[config.mk]
export PLATFORM = asap7
export DESIGN_NAME = io_read_arbiter
export DESIGN_NICKNAME = d
export VERILOG_FILES = /design/src/rtl/io_arb_pkg.sv /design/src/rtl/rr_arb2.sv /design/src/rtl/io_read_arbiter.sv
export SDC_FILE = /design/constraint.sdc
export NUM_CORES = 1
export LEC_CHECK = 0
export BUFFER_PORTS_ARGS = -buffer_cell BUFx3_ASAP7_75t_R
export CAP_MARGIN = 10
export CORE_MARGIN = 1
export CORE_UTILIZATION = 50
export CORNER = WC
export CTS_CLUSTER_SIZE = 14
export DETAILED_ROUTE_END_ITERATION = 7
export PLACE_DENSITY = 0.89
export REMOVE_ABC_BUFFERS = 1
export SYNTH_ARGS = -nofsm -noshare
export SYNTH_HDL_FRONTEND = slang
export SYNTH_HIERARCHICAL = 1
export SYNTH_MINIMUM_KEEP_SIZE = 0
export SYNTH_SLANG_ARGS = --single-unit
[constraint.sdc]
# times in ps, capacitances in fF
create_clock -name clk -period 826 [get_ports clk]
set_input_delay 41.3 -clock clk [delete_from_list [all_inputs] [get_ports clk]]
set_output_delay 41.3 -clock clk [all_outputs]
set_load 1 [all_outputs]
[src/rtl/io_arb_pkg.sv]
// Shared types and helpers for the two-client DMem read arbiter.
// Holds the FSM state encoding, the client count and the burst-length clamp.
package io_arb_pkg;

  localparam int NUM_CLIENTS = 2;

  typedef enum logic [1:0] {
    ST_IDLE = 2'b00,
    ST_ADDR = 2'b01,
    ST_DATA = 2'b10
  } arb_state_e;

  // A zero length still moves one beat; anything at or above the cap is trimmed to the cap.
  function automatic logic [31:0] eff_beats(input logic [31:0] len, input logic [31:0] max_len);
    if (len == 32'd0)
      return 32'd1;
    else if (len < max_len)
      return len;
    else
      return max_len;
  endfunction

endpackage

[src/rtl/rr_arb2.sv]
// Two-way round-robin pick: with both requesting, the client not granted last wins.
// last is one-hot for the previous owner; the output gnt is one-hot or zero.
module rr_arb2 (
  input  logic [1:0] req,
  input  logic [1:0] last,
  output logic [1:0] gnt
);

  always_comb begin
    gnt = 2'b00;
    if (req == 2'b11)
      gnt = last[0] ? 2'b10 : 2'b01;
    else
      gnt = req;
  end

endmodule

[src/rtl/io_read_arbiter.sv]
// Arbitrates two read clients onto a single DMem IO controller port, one burst at a time.
// The winner's address and response channels are routed combinationally while it owns the port.
//
// state | meaning
// IDLE  | no owner; a winner is registered when any client asks
// ADDR  | winner's address request is presented downstream until it fires
// DATA  | responses routed to the winner until the clamped beat count is reached
module io_read_arbiter
  import io_arb_pkg::*;
#(
  parameter int AWIDTH        = 32,
  parameter int DWIDTH        = 32,
  parameter int MAX_BURST_LEN = 8
) (
  input  logic              clk,
  input  logic              rst_n,

  input  logic [AWIDTH-1:0] c0_req_read_addr,
  input  logic              c0_req_read_addr_valid,
  output logic              c0_req_read_addr_ready,
  input  logic [31:0]       c0_req_read_len,
  output logic [DWIDTH-1:0] c0_resp_read_data,
  output logic              c0_resp_read_data_valid,
  input  logic              c0_resp_read_data_ready,

  input  logic [AWIDTH-1:0] c1_req_read_addr,
  input  logic              c1_req_read_addr_valid,
  output logic              c1_req_read_addr_ready,
  input  logic [31:0]       c1_req_read_len,
  output logic [DWIDTH-1:0] c1_resp_read_data,
  output logic              c1_resp_read_data_valid,
  input  logic              c1_resp_read_data_ready,

  output logic [AWIDTH-1:0] m_req_read_addr,
  output logic [31:0]       m_req_read_len,
  output logic              m_req_read_addr_valid,
  input  logic              m_req_read_addr_ready,
  input  logic [DWIDTH-1:0] m_resp_read_data,
  input  logic              m_resp_read_data_valid,
  output logic              m_resp_read_data_ready,

  output logic [1:0]        grant,
  output logic              busy
);

  localparam logic [31:0] MAX_BEATS = 32'(MAX_BURST_LEN);

  arb_state_e             state_q, state_d;
  logic [1:0]             win_q, win_d;
  logic [1:0]             last_q, last_d;
  logic [31:0]            beats_q, beats_d;
  logic [31:0]            cnt_q, cnt_d;
  logic [NUM_CLIENTS-1:0] req_vec;
  logic [1:0]             rr_gnt;
  logic                   sel;
  logic                   sel_addr_valid;
  logic                   sel_resp_ready;
  logic [31:0]            sel_len;

  assign req_vec = {c1_req_read_addr_valid, c0_req_read_addr_valid};
  assign sel     = win_q[1];

  rr_arb2 u_rr (
    .req  (req_vec),
    .last (last_q),
    .gnt  (rr_gnt)
  );

  // last_q resets to "c1 served last" so c0 wins the first tie.
  always_ff @(posedge clk or negedge rst_n) begin
    if (!rst_n) begin
      state_q <= ST_IDLE;
      win_q   <= 2'b00;
      last_q  <= 2'b10;
      beats_q <= 32'd0;
      cnt_q   <= 32'd0;
    end else begin
      state_q <= state_d;
      win_q   <= win_d;
      last_q  <= last_d;
      beats_q <= beats_d;
      cnt_q   <= cnt_d;
    end
  end

  always_comb begin
    state_d = state_q;
    win_d   = win_q;
    last_d  = last_q;
    beats_d = beats_q;
    cnt_d   = cnt_q;

    m_req_read_addr         = '0;
    m_req_read_len          = '0;
    m_req_read_addr_valid   = 1'b0;
    m_resp_read_data_ready  = 1'b0;
    c0_req_read_addr_ready  = 1'b0;
    c1_req_read_addr_ready  = 1'b0;
    c0_resp_read_data       = '0;
    c1_resp_read_data       = '0;
    c0_resp_read_data_valid = 1'b0;
    c1_resp_read_data_valid = 1'b0;

    sel_addr_valid = sel ? c1_req_read_addr_valid  : c0_req_read_addr_valid;
    sel_resp_ready = sel ? c1_resp_read_data_ready : c0_resp_read_data_ready;
    sel_len        = sel ? c1_req_read_len         : c0_req_read_len;

    unique case (state_q)
      ST_IDLE: begin
        if (|req_vec) begin
          win_d   = rr_gnt;
          state_d = ST_ADDR;
        end
      end
      ST_ADDR: begin
        m_req_read_addr       = sel ? c1_req_read_addr : c0_req_read_addr;
        m_req_read_len        = sel_len;
        m_req_read_addr_valid = sel_addr_valid;
        if (sel) c1_req_read_addr_ready = m_req_read_addr_ready;
        else     c0_req_read_addr_ready = m_req_read_addr_ready;
        if (sel_addr_valid && m_req_read_addr_ready) begin
          beats_d = eff_beats(sel_len, MAX_BEATS);
          cnt_d   = 32'd0;
          state_d = ST_DATA;
        end
      end
      ST_DATA: begin
        m_resp_read_data_ready = sel_resp_ready;
        if (sel) begin
          c1_resp_read_data       = m_resp_read_data;
          c1_resp_read_data_valid = m_resp_read_data_valid;
        end else begin
          c0_resp_read_data       = m_resp_read_data;
          c0_resp_read_data_valid = m_resp_read_data_valid;
        end
        if (m_resp_read_data_valid && sel_resp_ready) begin
          cnt_d = cnt_q + 32'd1;
          if (cnt_q == beats_q - 32'd1) begin
            last_d  = win_q;
            state_d = ST_IDLE;
          end
        end
      end
      default: state_d = ST_IDLE;
    endcase
  end

  assign grant = (state_q == ST_IDLE) ? 2'b00 : win_q;
  assign busy  = (state_q != ST_IDLE);

endmodule
==> impl_metrics.tcl, run 1 <==
set metrics [dict create \
    ioPinCount 305 \
    hp-class "in2reg" \
    setup_viol 0 \
    route.m4.wl_um 447 \
    place_congestion 0.695 \
    postCtsSetupRepairBufs 0 \
    cts_hold_buf 1 \
    wl_per_cell_um 2.33 \
    grt_usage_pct 14.8 \
    drive_above_1_share_pct 57.6 \
    antenna-diode-count 0 \
    crit_path_max_incr_delay_ps 128 \
    p_total_mw 0.360 \
    cp_top_family "buffers and inverters" \
    ant_nets 0 \
    finalWirelength_mm 2.27 \
    timing.hold.ws_ps 5.62 \
    outcome "complete, no violations" \
    reg2reg_slack_ps 245 \
    power_leakage_nw 1370 \
    synth_cells 580 \
    slew_viol_final 0 \
    cts_max_path_buffers 2 \
    path_class "reg2out" \
    yosys_warnings 33 \
    critPathSlowestCell "DFFASRHQNx1" \
    fp.dieW_um 13.4 \
    io_buffers 304 \
    cp_common_cell "AND2x2" \
    num-fill-cells 676 \
    worstMarginPinSlew_ps 255 \
    initial_core_util_pct 50.5 \
    crit_path_end_kind "output pin" \
    setup_slack_ps 205 \
    drt_iter0_drc 198 \
    clk_latency_ps 81 \
    cts_resized 0 \
    cts.sinks 41 \
    fp.dieH_um 13.4 \
    num_vias 6991 \
    drt-vias-per-instance 7.18 \
    cts_buffers 5 \
    clock-skew-final_ps 6.11 \
    clk_pin_slew_ps 34 \
    cp_num_buf_inv 3 \
    finalNonFillerCells 973 \
    fin_tns_setup_ps 0 \
    reg2reg_from "win_q[1]" \
    finalHoldViolations 0 \
    grt_max_degree 107 \
    tritoncts "built" \
    dieArea_um2 180 \
    min_from "c1_req_read_addr_valid" \
    final_nets 1057 \
    required_ps 785 \
    cp_data_arrival_time_ps 580 \
    grt_overflow 0 \
    dr.pass1.iters 4 \
    htree_levels 2 \
    fp-row-count 42 \
    min_period_over_period_pct 75.2 \
    dp_hpwl_mm 1.91 \
    dp_slack_ps 257 \
    netlist_area_um2 65.3 \
    core_area_um2 129 \
    vdd_drop_max_mv 2.04 \
    startpoint "state_q[0]" \
    syn_avg_cell_area_um2 0.113 \
    m3_length_mm 1.01 \
    rsz0062_at_grt "no" \
    max_freq_ghz 1.61 \
    p_per_area_nw_per_um2 3840 \
    wl_m2_um 587 \
    final.min_clock_period_ps 621 \
    worstPathMaxFanout 44 \
    drc 0 \
    syn_to_final_growth_pct 43.5 \
    drv_cap 0 \
    grt_pass1_wl_mm 3.38 \
    path_cells "INVx1 -> AND2x2 -> BUFx2 -> AND2x2 -> BUFx3" \
    cts_root_buf "BUFx4" \
    place_inst 965 \
    slew_headroom_pct 20.2 \
    grt_pass1_vias 6662 \
    cp-start-kind "register" \
]
## state kept, by name, summed over array words and instances, names as in the netlist
register	cells
cnt_q	32
beats_q	4
win_q	2
state_q	2
last_q	1
## worst paths after layout
path	endpoint	depth (start not counted)
max	m_req_read_addr[1]	5
min	win_q[0]	3
max reg2reg	cnt_q[18]	6
min reg2reg	cnt_q[21]	1
max in group asynchronous	cnt_q[30]	2
min in group asynchronous	cnt_q[14]	2
## report_power, final
| group | switching (mW) | leakage (nW) | total, mW | internal [mW] |
|---|---|---|---|---|
| combinational | 0.131 | 1280 | 0.293 | 0.161 |
| sequential | 0.00642 | 78.2 | 0.0400 | 0.0335 |
| clock | 0.0138 | 12.5 | 0.0265 | 0.0127 |
## per-stage QoR
step,instance area (um^2),utilization (%)
2_1_floorplan,63.4,-
3_3_place_gp,92.9,71.9
3_5_place_dp,92.9,71.9
4_1_cts,93.7,72.5
5_1_grt,93.7,72.5
6_report,93.7,72.5
## area by class of cell
class,instances,area (um^2),area share [%]
tie,41,1.79,1.91
timing repair buffer,310,27.1,28.9
tap,84,2.45,2.61
clock buffer,7,0.758,0.809
inverter,22,1.02,1.09
sequential,41,15.5,16.6
multi-input combinational,468,45.0,48.1
## layer usage
metal	GRT usage (%)	share of wire, %
M4	12.6	20
M6	0	0
M7	0	0
M5	7.94	9.8
M2	25.6	26
M3	27.6	45
## cell usage in the layout (no fill, tap or decap), types with 3 or more instances in the layout
cell type and count:
AND2x2 151, AND3x1 88, AND4x1 7, AND5x1 6, AO21x1 70, AO22x1 3
AOI21x1 10, BUFx2 5, BUFx3 304, BUFx4 5, DFFASRHQNx1 41, INVx1 20
NAND2x1 9, NOR2x1 8, OA21x2 4, OAI21x1 14, OAI22x1 3, OR2x2 8
OR3x1 23, OR4x1 14, OR4x2 3, OR5x1 15, OR5x2 3, TIEHIx1 41
XNOR2x2 8, XOR2x2 7
## worst reg2reg max path, stage delays in order, from the launching register on
cell and delay, ps:
DFFASRHQNx1 129, INVx4 73, AOI21x1 44, OA33x2 93, OR4x1 113, XOR2x2 70, AND2x2 29
No activity file was read; power rests on OpenSTA's default activity.
==> inputs of run 2 (changes only) <==
CORE_UTILIZATION = 42   (was 50)
PLACE_DENSITY = 0.8   (was 0.89)
clock period = 515 ps   (was 826 ps; I/O delays follow)
==> run 2 against run 1 <==
- register-to-register slack got worse by 240 ps
- critical path depth did not move
- worst setup slack got worse by 200 ps
- highest routed layer unchanged
- wire length fell by 0.62%
- total power rose by 62%
==> impl_metrics.tcl, run 2 (synthesized netlist as in run 1, its figures left out) <==
set metrics [dict create \
    outcome "complete, no violations" \
    hp-class "in2async" \
    setup_slack_ps 2.11 \
    fp.dieW_um 14.5 \
    drt_iter0_drc 181 \
    initial_core_util_pct 43.3 \
    final_nets 1093 \
    place_inst 1001 \
    ant_nets 0 \
    top_register "cnt_q" \
    cts_buffers 5 \
    wl_per_cell_um 2.22 \
    cts_root_buf "BUFx4" \
    largest_reg_flops 32 \
    r2r_cells 5 \
    core_area_um2 151 \
    grt_overflow 0 \
    final.min_clock_period_ps 513 \
    grt_pass1_wl_mm 3.39 \
    slew_headroom_pct 30.0 \
    r2r-end "beats_q[1]" \
    clock-skew-final_ps 6.22 \
    final_cell_mix "BUFx3 (304), AND2x2 (150), AND3x1 (88)" \
    finalHoldViolations 0 \
    dp_slack_ps 12.2 \
    dr.pass1.iters 4 \
    power_leakage_nw 1440 \
    antenna-diode-count 0 \
    syn_to_final_growth_pct 48.5 \
    finalWirelength_mm 2.26 \
    htree_levels 2 \
    vdd_drop_max_mv 2.67 \
    min_period_over_period_pct 99.6 \
    clk_pin_slew_ps 38 \
    dp_hpwl_mm 1.90 \
    p_per_area_nw_per_um2 6030 \
    tritoncts "built" \
    drv_cap 0 \
    drive_above_1_share_pct 59.2 \
    grt_pass1_vias 6557 \
    path_class "reg2out" \
    slew_viol_final 0 \
    cts_max_path_buffers 2 \
    place_congestion 0.643 \
    layout_commonest_cell "BUFx3" \
    cts.sinks 41 \
    finalNonFillerCells 1015 \
    clk_latency_ps 82 \
    drt-vias-per-instance 6.83 \
    io_buffers 304 \
    max_freq_ghz 1.95 \
    cp_data_arrival_time_ps 487 \
    fp-row-count 45 \
    cp-start-kind "register" \
    worstMarginPinSlew_ps 224 \
    final_core_util_pct 64.3 \
    rsz0062_at_grt "yes" \
    reg.largest.list "cnt_q x32, beats_q x4" \
    drc 0 \
    reg2reg_slack_ps 3 \
    grt_usage_pct 12.8 \
    setup_viol 0 \
    worstPathMaxFanout 107 \
    dieArea_um2 209 \
    grt_max_degree 108 \
    fp.dieH_um 14.5 \
    required_ps 489 \
    num_vias 6934 \
    ioPinCount 305 \
    crit_path_end_kind "output pin" \
    reg2reg_from "win_q[1]" \
]
==> run 2: cell types whose count changed in the layout (fill, tap and decap cells not counted) <==
cell,delta
BUFx6f,+4
BUFx2,+31
BUFx4f,+1
AND2x2,-1
AND2x4,+1
BUFx10,+1
BUFx5,-2
INVx3,+1
==> run 2: how the worst max path moves through the flow <==
| stage | start | end | depth (start not counted) |
|---|---|---|---|
| global route | win_q[1] | beats_q[0] | 5 |
| detailed placement | win_q[1] | cnt_q[19] | 7 |
| global placement | win_q[1] | cnt_q[19] | 7 |
| CTS | win_q[1] | cnt_q[19] | 7 |
| floorplan | win_q[1] | beats_q[3] | 6 |
| finish | win_q[1] | m_req_read_len[0] | 5 |
==> run 2: routing by layer <==
layer	vias up	track usage, %	routed length, um
M6	0	0	0
M1	2683	-	-
M2	3489	21.5	611
M5	0	6.35	209
M4	193	11.0	412
M7	-	0	0
M3	569	24.4	1020
==> run 2: worst max-delay path, cell delays in order (launching register included) <==
cell and delay (ps):
DFFASRHQNx1 123, BUFx8 90, AND2x2 63, AO21x1 40, AND2x2 34, BUFx3 28
==> run 2: layout make-up <==
| type | count | area [um^2] |
|---|---|---|
| Fill cell | 858 | 53.9 |
| Multi-Input combinational cell | 468 | 45.1 |
| Timing Repair Buffer | 346 | 30.1 |
| Sequential cell | 41 | 15.5 |
| Tap cell | 90 | 2.62 |
| Tie cell | 41 | 1.79 |
| Inverter | 22 | 1.02 |
| Clock buffer | 6 | 0.714 |
| Clock inverter | 1 | 0.0729 |
==> run 2: timing repair <==
action | in CTS | in global routing
hold buffers | 8 | 0
endpoints found under the setup margin | 4 | 37
endpoints found under the hold margin | 45 | 0
cloned | 0 | 0
setup buffers | 0 | 0
==> run 2: through the flow <==
step	setup TNS [ps]	hold WS [ps]	cell area, um^2	total power [mW]
finish	0	7.91	97.0	0.585
global route	-8.46	10.6	97.0	0.609
CTS	0	10.1	96.8	0.586
detailed placement	0	67.7	95.5	0.540
global placement	0	67.4	95.5	0.540
floorplan	-77573	-2.50	63.4	0.359
==> run 2: power by group <==
group          internal [mW]  switching (mW)
Combinational          0.265           0.214
Clock                 0.0208          0.0244
Sequential            0.0537         0.00564
